[config.mk]
export PLATFORM = asap7
export DESIGN_NAME = snd_capture_sched
export DESIGN_NICKNAME = d
export VERILOG_FILES = /design/src/rtl/snd_capture_sched.sv
export SDC_FILE = /design/constraint.sdc
export NUM_CORES = 1
export LEC_CHECK = 0
export ABC_AREA = 1
export BUFFER_PORTS_ARGS = -buffer_cell BUFx2_ASAP7_75t_R
export CORE_UTILIZATION = 40
export CORNER = BC
export CTS_BUF_LIST = BUFx8_ASAP7_75t_R
export CTS_CLUSTER_DIAMETER = 25
export DETAILED_ROUTE_END_ITERATION = 8
export PLACE_DENSITY = 0.55
export SYNTH_ARGS = -nofsm -noshare
export SYNTH_HDL_FRONTEND = slang
export SYNTH_SLANG_ARGS = --single-unit
export TNS_END_PERCENT = 20
[constraint.sdc]
# times in ps, capacitances in fF
create_clock -name clk -period 310 [get_ports clk]
set_input_delay 77.5 -clock clk [delete_from_list [all_inputs] [get_ports clk]]
set_output_delay 77.5 -clock clk [all_outputs]
set_load 2 [all_outputs]
[src/rtl/snd_capture_sched.sv]
// Sun AU (.snd) capture scheduler: samples the APU channel DACs at a fixed rate and streams a
// 32-byte header followed by sample frames. Build option SND_CAPTURE_INT16_EN selects 16-bit samples.
module snd_capture_sched #(
    parameter int unsigned SAMPLE_DIV  = 95,
    parameter int unsigned SAMPLE_RATE = 44100,
    parameter int unsigned CHANNELS    = 4,
    parameter int unsigned FIFO_DEPTH  = 4
) (
    input  logic        clk,
    input  logic        rst_n,
    input  logic        en,
    input  logic [15:0] ch_data,
    output logic [7:0]  out_data,
    output logic        out_valid,
    input  logic        out_ready,
    output logic        busy,
    output logic        hdr_done,
    output logic [15:0] overrun_cnt
);

    localparam int unsigned FW    = 4 * CHANNELS;
    localparam int unsigned PTR_W = $clog2(FIFO_DEPTH);
    localparam int unsigned CNT_W = PTR_W + 1;
`ifdef SND_CAPTURE_INT16_EN
    localparam int unsigned NBYTES   = 2 * CHANNELS;
    localparam logic [7:0]  ENCODING = 8'h03;
`else
    localparam int unsigned NBYTES   = CHANNELS;
    localparam logic [7:0]  ENCODING = 8'h02;
`endif
    localparam logic [31:0]      RATE      = 32'(SAMPLE_RATE);
    localparam logic [7:0]       NCH       = 8'(CHANNELS);
    localparam logic [15:0]      DIV_LAST  = 16'(SAMPLE_DIV - 1);
    localparam logic [2:0]       LAST_BYTE = 3'(NBYTES - 1);
    localparam logic [CNT_W-1:0] FULL_CNT  = CNT_W'(FIFO_DEPTH);

    typedef enum logic [1:0] {StIdle, StHeader, StStream, StDrain} state_e;

    function automatic logic [7:0] hdr_byte(input logic [4:0] idx);
        logic [7:0] b;
        case (idx)
            5'd0:                   b = 8'h2E;
            5'd1:                   b = 8'h73;
            5'd2:                   b = 8'h6E;
            5'd3:                   b = 8'h64;
            5'd7:                   b = 8'h20;
            5'd8, 5'd9, 5'd10, 5'd11: b = 8'hFF;
            5'd15:                  b = ENCODING;
            5'd16:                  b = RATE[31:24];
            5'd17:                  b = RATE[23:16];
            5'd18:                  b = RATE[15:8];
            5'd19:                  b = RATE[7:0];
            5'd23:                  b = NCH;
            default:                b = 8'h00;
        endcase
        return b;
    endfunction

    function automatic logic [7:0] sample_byte(input logic [FW-1:0] frame, input int unsigned idx);
        logic [15:0] f;
        logic [1:0]  ch;
        logic [7:0]  b;
        f = 16'(frame);
`ifdef SND_CAPTURE_INT16_EN
        ch = 2'(idx >> 1);
        b  = (idx % 2 == 1) ? 8'h00 : {1'b0, f[{ch, 2'b00} +: 4], 3'b000};
`else
        ch = 2'(idx);
        b  = {1'b0, f[{ch, 2'b00} +: 4], 3'b000};
`endif
        return b;
    endfunction

    state_e           state_q, state_d;
    logic [4:0]       hdr_idx_q, hdr_idx_d;
    logic             hdr_abort_q, hdr_abort_d;
    logic             hdr_done_q, hdr_done_d;
    logic [15:0]      div_q, div_d;
    logic             tick_q, tick_d;
    logic [PTR_W-1:0] rd_ptr_q, rd_ptr_d, wr_ptr_q, wr_ptr_d, nxt_ptr;
    logic [CNT_W-1:0] count_q, count_d;
    logic [2:0]       byte_idx_q, byte_idx_d;
    logic [7:0]       out_data_q, out_data_d;
    logic             out_valid_q, out_valid_d;
    logic [15:0]      overrun_q, overrun_d;
    logic             xfer, pop, wr_en, full;
    logic [FW-1:0]    mem [FIFO_DEPTH];

    assign nxt_ptr = rd_ptr_q + PTR_W'(1);
    assign full    = (count_q == FULL_CNT);
    assign xfer    = out_valid_q && out_ready;

    always_comb begin
        state_d     = state_q;
        hdr_idx_d   = hdr_idx_q;
        hdr_abort_d = hdr_abort_q;
        hdr_done_d  = hdr_done_q;
        div_d       = div_q;
        tick_d      = 1'b0;
        byte_idx_d  = byte_idx_q;
        out_data_d  = out_data_q;
        out_valid_d = out_valid_q;
        overrun_d   = overrun_q;
        pop         = 1'b0;

        unique case (state_q)
            StIdle: begin
                if (en) begin
                    state_d     = StHeader;
                    hdr_idx_d   = '0;
                    hdr_abort_d = 1'b0;
                    overrun_d   = '0;
                end
            end
            StHeader: begin
                if (!en) hdr_abort_d = 1'b1;
                if (!out_valid_q) begin
                    out_data_d  = hdr_byte(hdr_idx_q);
                    out_valid_d = 1'b1;
                end else if (xfer) begin
                    if (hdr_idx_q == 5'd31) begin
                        out_valid_d = 1'b0;
                        div_d       = '0;
                        if (hdr_abort_q || !en) begin
                            state_d = StIdle;
                        end else begin
                            state_d    = StStream;
                            hdr_done_d = 1'b1;
                        end
                    end else begin
                        hdr_idx_d  = hdr_idx_q + 5'd1;
                        out_data_d = hdr_byte(hdr_idx_q + 5'd1);
                    end
                end
            end
            StStream, StDrain: begin
                // Head frame stays in the FIFO until its last byte is accepted.
                if (!out_valid_q) begin
                    if (count_q != '0) begin
                        out_data_d  = sample_byte(mem[rd_ptr_q], 0);
                        out_valid_d = 1'b1;
                        byte_idx_d  = '0;
                    end
                end else if (xfer) begin
                    if (byte_idx_q == LAST_BYTE) begin
                        pop = 1'b1;
                        if (count_q > CNT_W'(1)) begin
                            out_data_d = sample_byte(mem[nxt_ptr], 0);
                            byte_idx_d = '0;
                        end else begin
                            out_valid_d = 1'b0;
                        end
                    end else begin
                        byte_idx_d = byte_idx_q + 3'd1;
                        out_data_d = sample_byte(mem[rd_ptr_q], int'(byte_idx_q) + 1);
                    end
                end

                if (state_q == StStream) begin
                    if (!en) begin
                        state_d = StDrain;
                    end else begin
                        div_d  = (div_q == DIV_LAST) ? 16'd0 : div_q + 16'd1;
                        tick_d = (div_q == DIV_LAST);
                    end
                end else if (count_q == '0 && !out_valid_q) begin
                    state_d    = StIdle;
                    hdr_done_d = 1'b0;
                end
            end
            default: state_d = StIdle;
        endcase

        // A pop in the same cycle frees the slot, so a tick into a full FIFO is still accepted.
        wr_en = tick_q && (!full || pop);
        if (tick_q && full && !pop && overrun_q != 16'hFFFF) overrun_d = overrun_q + 16'd1;
        count_d  = count_q + CNT_W'(wr_en) - CNT_W'(pop);
        wr_ptr_d = wr_ptr_q + PTR_W'(wr_en);
        rd_ptr_d = rd_ptr_q + PTR_W'(pop);
    end

    always_ff @(posedge clk or negedge rst_n) begin
        if (!rst_n) begin
            state_q     <= StIdle;
            hdr_idx_q   <= '0;
            hdr_abort_q <= 1'b0;
            hdr_done_q  <= 1'b0;
            div_q       <= '0;
            tick_q      <= 1'b0;
            rd_ptr_q    <= '0;
            wr_ptr_q    <= '0;
            count_q     <= '0;
            byte_idx_q  <= '0;
            out_data_q  <= '0;
            out_valid_q <= 1'b0;
            overrun_q   <= '0;
        end else begin
            state_q     <= state_d;
            hdr_idx_q   <= hdr_idx_d;
            hdr_abort_q <= hdr_abort_d;
            hdr_done_q  <= hdr_done_d;
            div_q       <= div_d;
            tick_q      <= tick_d;
            rd_ptr_q    <= rd_ptr_d;
            wr_ptr_q    <= wr_ptr_d;
            count_q     <= count_d;
            byte_idx_q  <= byte_idx_d;
            out_data_q  <= out_data_d;
            out_valid_q <= out_valid_d;
            overrun_q   <= overrun_d;
        end
    end

    always_ff @(posedge clk) begin
        if (wr_en) mem[wr_ptr_q] <= ch_data[FW-1:0];
    end

    assign out_data    = out_data_q;
    assign out_valid   = out_valid_q;
    assign busy        = (state_q != StIdle);
    assign hdr_done    = hdr_done_q;
    assign overrun_cnt = overrun_q;

endmodule

==> impl_metrics.json, run 1 <==
{
  "outcome": "complete, no violations",
  "post-route-worst-setup-slack_ps": 20.8,
  "drt_first_iter_violations": 87,
  "worst_r2r_endpoint": "overrun_cnt[13]",
  "number_of_placement_rows": 61,
  "cp_data_arrival_time_ps": 323,
  "first_global_vias": 6746,
  "place.detailed.instances": 1071,
  "synthSimpleGateAreaFrac_pct": 23.8,
  "cts_sinks": 125,
  "fraction_of_the_mapped_netlist_area_in_compound_gates_pct": 26.3,
  "timing.hold.worst.class": "reg2reg",
  "fin_total_pwr_mw": 2.34,
  "viasPerCell": 6.66,
  "placement.cell_area_um2": 118,
  "timing_hold_violations_final": 0,
  "max_freq_mhz": 3460,
  "place_worst_setup_slack_ps": 26.9,
  "grt_first_pass_wirelength_mm": 3.35,
  "ios": 47,
  "worst_clock_skew_ps": 4.28,
  "synthAdderAreaFrac_pct": 0.185,
  "grt_max_degree": 35,
  "cp-end-kind": "register",
  "cts_hold_repair.buffers": 0,
  "reg_to_reg_start": "byte_idx_q[1]",
  "drt_pass1_iterations": 3,
  "clkTransAtPathRegs_ps": 14,
  "tritoncts": "built",
  "power.density_mw_per_mm2": 18900,
  "global_route.overflow_total": 0,
  "synthXorXnorAreaFrac_pct": 3.20,
  "design.final.nets": 989,
  "post_layout_nonfiller_instances": 1103,
  "grt_setup_unrepaired": "false",
  "avgSynthCellArea_um2": 0.128,
  "timing.slew.headroom_pct": 67.1,
  "synthesis.area_um2": 110,
  "cts_made_buffers": 17,
  "cts.root.buffer_cell": "BUFx8_ASAP7_75t_R",
  "maxCapViolCount": 0,
  "post-cts-setup-buffers": 0,
  "ctsLongestPathBuffers": 2,
  "weighted_congestion_reported_at_the_end_of_routability_driven_placement": 0.540,
  "drive_gt1_share_pct": 20.2,
  "leakage_power_nw": 70.2,
  "worst_setup_path_start_kind": "register",
  "detail_route.wirelength_mm": 2.06,
  "start_util_pct": 40.5,
  "reg2reg_depth": 11,
  "setup-violations-final": 0,
  "yosysWarnings": 1,
  "worst-endpoint-required_ps": 344,
  "post-route-drc-count": 0,
  "worst_setup_path_class": "reg2reg",
  "timing.reg2reg.setup_slack_ps": 21,
  "die_h_um": 18.6,
  "maxSlewViolCount": 0,
  "part_of_the_cycle_the_worst_path_needs_pct": 93.3,
  "synth_seq_cells": 125,
  "synthCells": 861,
  "endpoint": "overrun_cnt[13]",
  "final_cell_area_um2": 124,
  "worst_ir_drop_vdd_uv": 7990,
  "worst_skew_pair.late_latency_ps": 50,
  "synth.yosys.seq_area_share_pct": 38.0,
  "ctsResizeCount": 0,
  "worst_pin_slew_ps": 105,
  "synth-main-ff-cell": "DFFHQNx1_ASAP7_75t_R",
  "gr-usage-all-layers_pct": 7.55,
  "antenna_left": 0,
  "routed-via-count": 7342,
  "floorplan.die.width_um": 18.6,
  "io_buffers": 46,
  "asyncSetResetFlopFracSynth_pct": 48.8,
  "number_of_levels_in_the_clock_h_tree": 4,
  "core_um2": 272,
  "dpl.hpwl_mm": 1.47,
  "timing.setup.tns_ps": 0,
  "drt-wirelength-per-cell_um": 1.86,
  "worstPathMaxFanout": 16,
  "final_period_demand_of_the_worst_path_ps": 289,
  "worstSetupStartpoint": "byte_idx_q[1]",
  "filler_cell_count": 1475,
  "yosysUniqueCellTypes": 41,
  "synth_comb_area_leader": "compound AO/OA/AOI/OAI gates",
  "layout-area-overhead-vs-synth_pct": 12.5,
  "design.die.area_um2": 346,
  "antenna-diode-count": 0
}
-- how the worst min path moves through the flow --
stage	start	endpoint	slack, ps	depth (start not counted)
after floorplan	mem[2][11]	mem[2][11]	35	1
after global placement	mem[2][7]	mem[2][7]	36	1
after detailed placement	mem[2][7]	mem[2][7]	36	1
after CTS	mem[2][7]	mem[2][7]	36	1
after global routing	ch_data[11]	mem[2][11]	37	3
final	mem[2][7]	mem[2][7]	36	1
-- flip-flops by register name, summed over array words and instances, names as in the netlist --
name / count
mem: 64
div_q: 16
overrun_cnt: 16
out_data: 8
hdr_idx_q: 5
byte_idx_q: 3
count_q: 3
rd_ptr_q: 2
state_q: 2
wr_ptr_q: 2
hdr_abort_q: 1
hdr_done: 1
out_valid: 1
tick_q: 1
-- cells in the final DEF, fill, tap and decap left out, drive strengths merged, types with 3 or more instances in the layout --
| cell | instances |
|---|---|
| INV | 142 |
| NAND2 | 113 |
| BUF | 88 |
| NOR2 | 83 |
| OAI21 | 82 |
| AO21 | 65 |
| DFFHQN | 64 |
| DFFASRHQN | 61 |
| TIEHI | 61 |
| AOI21 | 58 |
| OA21 | 29 |
| AND2 | 27 |
| XOR2 | 21 |
| AND3 | 20 |
| OR5 | 11 |
| NAND3 | 8 |
| AND4 | 6 |
| NOR3 | 5 |
| AO221 | 4 |
| AO32 | 4 |
| AOI211 | 4 |
| AO22 | 4 |
| CKINVDC | 4 |
| OR4 | 3 |
| AOI221 | 3 |
| AOI22 | 3 |
-- power by group --
| part | leakage [nW] | switching [mW] | total [mW] | internal [mW] |
|---|---|---|---|---|
| combinational | 50.4 | 0.620 | 1.05 | 0.432 |
| sequential | 15.9 | 0.0692 | 0.697 | 0.628 |
| clock | 3.87 | 0.304 | 0.590 | 0.286 |
| total | 70.2 | 0.993 | 2.34 | 1.35 |
-- cells by family (layout without fill, tap and decap cells) --
family / Yosys count / count (layout)
compound gates: 260 / 260
xor+xnor: 22 / 22
fa+ha+maj: 1 / 1
buf+inv: 174 / 234
flops: 125 / 125
other cells: 1 / 61
simple gates: 278 / 278
-- critical path, cell delays in order (launching register included) --
cell                     delay (ps)
DFFASRHQNx1_ASAP7_75t_R          60
NOR2x2_ASAP7_75t_R               25
NAND2x2_ASAP7_75t_R              23
INVx3_ASAP7_75t_R                13
AND3x4_ASAP7_75t_R               24
NOR2x2_ASAP7_75t_R                9
BUFx3_ASAP7_75t_R                22
NAND2x2_ASAP7_75t_R              11
AOI21x1_ASAP7_75t_R              17
BUFx3_ASAP7_75t_R                31
OAI21x1_ASAP7_75t_R              15
NAND2x1_ASAP7_75t_R              12
-- stage by stage --
step / hold WS (ps) / utilization [%]
2_1_floorplan: 34.7 / -
3_3_place_gp: 35.7 / 43.5
3_5_place_dp: 36.0 / 43.5
4_1_cts: 36.3 / 45.5
5_1_grt: 37.0 / 45.5
6_report: 35.9 / 45.5
-- final cells by class --
cell class | count | area (um2) | area share (%)
Clock buffer | 17 | 2.97 | 2.40
Clock inverter | 15 | 2.43 | 1.97
Inverter | 131 | 5.82 | 4.70
Multi-Input combinational cell | 561 | 59.0 | 47.6
Sequential cell | 125 | 41.8 | 33.7
Tap cell | 122 | 3.56 | 2.87
Tie cell | 61 | 2.67 | 2.15
Timing Repair Buffer | 71 | 5.66 | 4.57
-- per-layer routing --
layer,up-vias,global-route usage (%),wire [um]
M2,4107,18.9,925
M6,0,0,0
M4,45,1.78,108
M1,2952,-,-
M3,238,14.5,983
M5,0,1.86,40
M7,-,0,0
-- synth_stat cells (all sizes together), types with 3 or more instances --
cell type / number / share of area, %
AND3: 20 / 1.7
AOI21: 58 / 6.1
NAND2: 113 / 9.1
DFFHQN: 64 / 17
BUF: 43 / 3.2
AND4: 6 / 0.56
NAND3: 8 / 1.2
XOR2: 21 / 3.1
AO22: 4 / 0.48
NOR2: 83 / 6.8
AO221: 4 / 0.53
OA21: 29 / 2.7
DFFASRHQN: 61 / 21
AO32: 4 / 0.42
OR4: 3 / 0.28
AOI22: 3 / 0.40
OAI21: 82 / 8.7
NOR3: 5 / 0.73
AOI221: 3 / 0.56
AO21: 65 / 5.2
AOI211: 4 / 0.64
AND2: 27 / 2.1
OR5: 11 / 1.2
INV: 131 / 5.3
Note: power is estimated with default switching activity, not from simulation.
==> run 2, diff against run 1 <==
==> constraint.sdc (replaced) <==
# times in ps, capacitances in fF
create_clock -name clk -period 360 [get_ports clk]
set_input_delay 90 -clock clk [delete_from_list [all_inputs] [get_ports clk]]
set_output_delay 90 -clock clk [all_outputs]
set_load 2 [all_outputs]
==> impl_metrics.json, run 2 (synthesis results as in run 1) <==
{
  "outcome": "complete, no violations",
  "cp_data_arrival_time_ps": 366,
  "clkTransAtPathRegs_ps": 15,
  "worst_r2r_endpoint": "mem[1][3]",
  "leakage_power_nw": 69.0,
  "drive_gt1_share_pct": 19.5,
  "max_freq_mhz": 3030,
  "io_buffers": 46,
  "worst_pin_slew_ps": 134,
  "post-cts-setup-buffers": 0,
  "core_um2": 272,
  "maxCapViolCount": 0,
  "final_cell_mix": "128 x INVx1_ASAP7_75t_R, 110 x NAND2x1_ASAP7_75t_R, 82 x OAI21x1_ASAP7_75t_R",
  "final_cell_area_um2": 123,
  "crit_slowest_cell": "DFFASRHQNx1_ASAP7_75t_R",
  "dpl.hpwl_mm": 1.47,
  "power.density_mw_per_mm2": 16200,
  "gr-usage-all-layers_pct": 7.43,
  "drt_first_iter_violations": 119,
  "placement.cell_area_um2": 118,
  "detail_route.wirelength.m2_um": 923,
  "max_flop_register": "mem",
  "timing.critical_path.buf_inv": 2,
  "path_cells": "NOR2x2 > NAND2x2 > INVx3 > AND3x4 > NOR2x2 > NOR2x1 > AND2x2 > NAND2x1 > BUFx3 > NAND2x1 > OAI21x1",
  "route.top_layer_used": "M5",
  "detail_route.wirelength_mm": 2.05,
  "worstPathMaxFanout": 22,
  "ctsLongestPathBuffers": 2,
  "final_period_demand_of_the_worst_path_ps": 330,
  "worst-endpoint-required_ps": 396,
  "timing_hold_violations_final": 0,
  "number_of_levels_in_the_clock_h_tree": 4,
  "worst_clock_skew_ps": 4.04,
  "worst_setup_path_start_kind": "register",
  "mostFrequentLayoutCell": "INVx1_ASAP7_75t_R",
  "drt_pass1_iterations": 3,
  "routed-via-count": 7291,
  "start_util_pct": 40.5,
  "layout-area-overhead-vs-synth_pct": 11.3,
  "cts_sinks": 125,
  "cell_count_along_the_critical_path": 11,
  "viasPerCell": 6.66,
  "ios": 47,
  "global_route.overflow_total": 0,
  "post-route-drc-count": 0,
  "worst_skew_pair.late_latency_ps": 49,
  "antenna-diode-count": 0,
  "cp-end-kind": "register",
  "largest_register_ff_count": 64,
  "m4RoutedLength_um": 104,
  "drt-wirelength-per-cell_um": 1.87,
  "timing.reg2reg.setup_slack_ps": 30,
  "place.detailed.instances": 1063,
  "timing.slew.headroom_pct": 58.0,
  "timing.hold.worst.class": "reg2reg",
  "reg2reg_depth": 11,
  "endpoint": "mem[1][3]",
  "maxSlewViolCount": 0,
  "cts.root.buffer_cell": "BUFx8_ASAP7_75t_R",
  "grt_first_pass_wirelength_mm": 3.30,
  "cts_hold_repair.buffers": 0,
  "reg_to_reg_start": "byte_idx_q[0]",
  "tritoncts": "built",
  "post_layout_nonfiller_instances": 1095,
  "antenna_left": 0,
  "part_of_the_cycle_the_worst_path_needs_pct": 91.7,
  "timing.setup.tns_ps": 0,
  "m3WireLength_um": 974,
  "fin_total_pwr_mw": 1.99,
  "number_of_placement_rows": 61,
  "grt_setup_unrepaired": "false",
  "worst_setup_path_class": "reg2reg",
  "ctsResizeCount": 0,
  "die_h_um": 18.6,
  "worst_path_dominant_cell_family": "simple AND/OR/NAND/NOR gates",
  "design.die.area_um2": 346,
  "floorplan.die.width_um": 18.6,
  "weighted_congestion_reported_at_the_end_of_routability_driven_placement": 0.542,
  "worstSetupStartpoint": "byte_idx_q[0]",
  "worst_ir_drop_vdd_uv": 7000,
  "setup-violations-final": 0,
  "first_global_vias": 6654,
  "cts_made_buffers": 17,
  "grt_max_degree": 36,
  "maximum_cell_stage_delay_along_the_critical_path_ps": 66,
  "design.final.nets": 981
}
-- run 2: final cells by class --
class                           count  area, um2
Clock inverter                     15       1.82
Multi-Input combinational cell    561       59.0
Fill cell                        1469        150
Tap cell                          122       3.56
Sequential cell                   125       41.8
Inverter                          131       5.82
Tie cell                           61       2.67
Timing Repair Buffer               63       4.90
Clock buffer                       17       2.97
-- run 2: worst min-delay path by stage --
stage                     startpoint         end  slack [ps]  cells after the start
after floorplan           mem[2][11]  mem[2][11]          35                      1
after global placement     mem[2][7]   mem[2][7]          36                      1
after detailed placement  mem[2][11]  mem[2][11]          36                      1
after CTS                 mem[2][11]  mem[2][11]          36                      1
after global routing      mem[2][13]  mem[2][13]          38                      1
final                     mem[2][11]  mem[2][11]          36                      1
-- run 2: power by group --
group | switching [mW] | internal, mW
Clock | 0.249 | 0.241
Combinational | 0.522 | 0.362
Sequential | 0.0707 | 0.541
Total | 0.842 | 1.14
-- run 2: worst register-to-register path, stage by stage (launching register included) --
cell and delay [ps]:
DFFASRHQNx1_ASAP7_75t_R 66, NOR2x2_ASAP7_75t_R 30, NAND2x2_ASAP7_75t_R 25, INVx3_ASAP7_75t_R 14, AND3x4_ASAP7_75t_R 25, NOR2x2_ASAP7_75t_R 23, NOR2x1_ASAP7_75t_R 22, AND2x2_ASAP7_75t_R 37
NAND2x1_ASAP7_75t_R 14, BUFx3_ASAP7_75t_R 36, NAND2x1_ASAP7_75t_R 22, OAI21x1_ASAP7_75t_R 7
-- run 2: layer usage --
metal / vias up / GRT usage, %
M5: 0 / 1.75
M6: 0 / 0
M1: 2936 / -
M2: 4081 / 18.7
M4: 45 / 1.69
M7: - / 0
M3: 229 / 14.2
-- run 2: per-stage QoR --
step	hold WS, ps	setup slack [ps]	utilization [%]
CTS	36.2	34.9	45.0
floorplan	34.7	98.0	-
finish	36.0	29.8	45.0
global route	38.0	15.9	45.0
global placement	35.6	41.7	43.3
detailed placement	36.0	35.9	43.3
==> run 3, diff against run 2 <==
==> constraint.sdc (replaced) <==
# times in ps, capacitances in fF
create_clock -name clk -period 375 [get_ports clk]
set_input_delay 93.75 -clock clk [delete_from_list [all_inputs] [get_ports clk]]
set_output_delay 93.75 -clock clk [all_outputs]
set_load 2 [all_outputs]
==> impl_metrics.json, run 3 (synthesis results as in run 1) <==
{
  "first_global_vias": 6658,
  "max_flop_register": "mem",
  "maximum_cell_stage_delay_along_the_critical_path_ps": 67,
  "max_freq_mhz": 3020,
  "worst_skew_pair.late_latency_ps": 50,
  "layout-area-overhead-vs-synth_pct": 11.0,
  "worst-endpoint-required_ps": 411,
  "grt_max_degree": 35,
  "cp_data_arrival_time_ps": 367,
  "fin_total_pwr_mw": 1.91,
  "path_cells": "NOR2x2 > NAND2x2 > INVx3 > AND3x4 > NOR2x2 > NOR2x1 > AND2x2 > NAND2x1 > BUFx3 > NAND2x1 > OAI21x1",
  "final_period_demand_of_the_worst_path_ps": 331,
  "part_of_the_cycle_the_worst_path_needs_pct": 88.2,
  "weighted_congestion_reported_at_the_end_of_routability_driven_placement": 0.551,
  "gr-usage-all-layers_pct": 7.48,
  "largest_register_ff_count": 64,
  "ios": 47,
  "timing.reg2reg.setup_slack_ps": 44,
  "dpl.hpwl_mm": 1.48,
  "cp-end-kind": "register",
  "place.detailed.instances": 1062,
  "maxSlewViolCount": 0,
  "worst_clock_skew_ps": 3.86,
  "outcome": "complete, no violations",
  "die_h_um": 18.6,
  "tritoncts": "built",
  "global_route.overflow_total": 0,
  "cts.root.buffer_cell": "BUFx8_ASAP7_75t_R",
  "core_um2": 272,
  "worst_ir_drop_vdd_uv": 7580,
  "leakage_power_nw": 68.9,
  "ctsResizeCount": 0,
  "grt_setup_unrepaired": "false",
  "cts_made_buffers": 17,
  "timing.hold.worst.class": "reg2reg",
  "worst_pin_slew_ps": 166,
  "mostFrequentLayoutCell": "INVx1_ASAP7_75t_R",
  "final_cell_area_um2": 122,
  "start_util_pct": 40.5,
  "ctsLongestPathBuffers": 2,
  "post-route-drc-count": 0,
  "antenna_left": 0,
  "design.final.nets": 980,
  "power.density_mw_per_mm2": 15600,
  "worst_setup_path_start_kind": "register",
  "timing_hold_violations_final": 0,
  "placement.cell_area_um2": 118,
  "timing.slew.headroom_pct": 48.3,
  "maxCapViolCount": 0,
  "grt_first_pass_wirelength_mm": 3.32,
  "post_layout_nonfiller_instances": 1094,
  "timing.setup.tns_ps": 0,
  "worstPathMaxFanout": 22,
  "post-route-worst-setup-slack_ps": 44.4,
  "cts_sinks": 125,
  "design.die.area_um2": 346,
  "place_worst_setup_slack_ps": 51.0,
  "post-cts-setup-buffers": 0,
  "number_of_levels_in_the_clock_h_tree": 4,
  "drive_gt1_share_pct": 19.4,
  "floorplan.die.width_um": 18.6,
  "routed-via-count": 7270,
  "worst_setup_path_class": "reg2reg",
  "drt-wirelength-per-cell_um": 1.87,
  "detail_route.wirelength_mm": 2.05,
  "final_cell_mix": "128 x INVx1_ASAP7_75t_R, 110 x NAND2x1_ASAP7_75t_R, 82 x OAI21x1_ASAP7_75t_R",
  "io_buffers": 46,
  "drt_pass1_iterations": 4,
  "crit_slowest_cell": "DFFASRHQNx1_ASAP7_75t_R",
  "antenna-diode-count": 0,
  "viasPerCell": 6.65,
  "drt_first_iter_violations": 125,
  "clkTransAtPathRegs_ps": 13,
  "cts_hold_repair.buffers": 0,
  "number_of_placement_rows": 61,
  "setup-violations-final": 0
}
[run 3: cell types whose count changed in the layout (fill, tap and decap cells not counted)]
cell                      delta
INVx2_ASAP7_75t_R            +2
INVx4_ASAP7_75t_R            -1
INVx6_ASAP7_75t_R            +3
CKINVDCx5p33_ASAP7_75t_R     -1
INVx3_ASAP7_75t_R            -2
BUFx3_ASAP7_75t_R            -1
INVx5_ASAP7_75t_R            -1
[run 3: final cells by class]
class                           count  area (um2)
Tap cell                          122        3.56
Sequential cell                   125        41.8
Inverter                          131        5.82
Fill cell                        1503         150
Timing Repair Buffer               62        4.81
Tie cell                           61        2.67
Clock buffer                       17        2.97
Multi-Input combinational cell    561        59.0
Clock inverter                     15        1.63
[run 3: worst paths after layout]
check                           depth (start not counted)          start              to
worst min register to register                          1      mem[2][7]       mem[2][7]
worst min-delay path                                    1      mem[2][7]       mem[2][7]
worst max register to register                         11  byte_idx_q[0]       mem[1][0]
worst max-delay path                                   11  byte_idx_q[0]       mem[1][0]
max in group asynchronous                               2          rst_n    hdr_idx_q[3]
min in group asynchronous                               1          rst_n  overrun_cnt[5]
[run 3: where the power goes]
part	switching, mW	internal, mW	leakage [nW]
clock	0.239	0.232	3.69
sequential	0.0677	0.520	15.9
combinational	0.504	0.348	49.4
total	0.811	1.10	68.9
[run 3: per-stage QoR]
step / hold WS, ps / util, %
after floorplan: 34.7 / -
after global placement: 35.6 / 43.2
after detailed placement: 35.9 / 43.2
after CTS: 36.2 / 44.9
after global routing: 37.3 / 44.9
final: 36.0 / 44.9
[run 3: routing by layer]
metal | global-route usage [%] | wire length (um) | up-vias
M5 | 1.68 | 39 | 0
M6 | 0 | 0 | 0
M1 | - | - | 2934
M7 | 0 | 0 | -
M2 | 19.0 | 949 | 4047
M3 | 14.1 | 958 | 246
M4 | 1.85 | 99 | 43
[run 3: critical path: cells and delay by family (launching register included)]
family                 cells  cell delay [ps]
AO/OA/AOI/OAI              1                8
buffers and inverters      2               48
flip-flops                 1               67
AND/OR/NAND/NOR            8              180
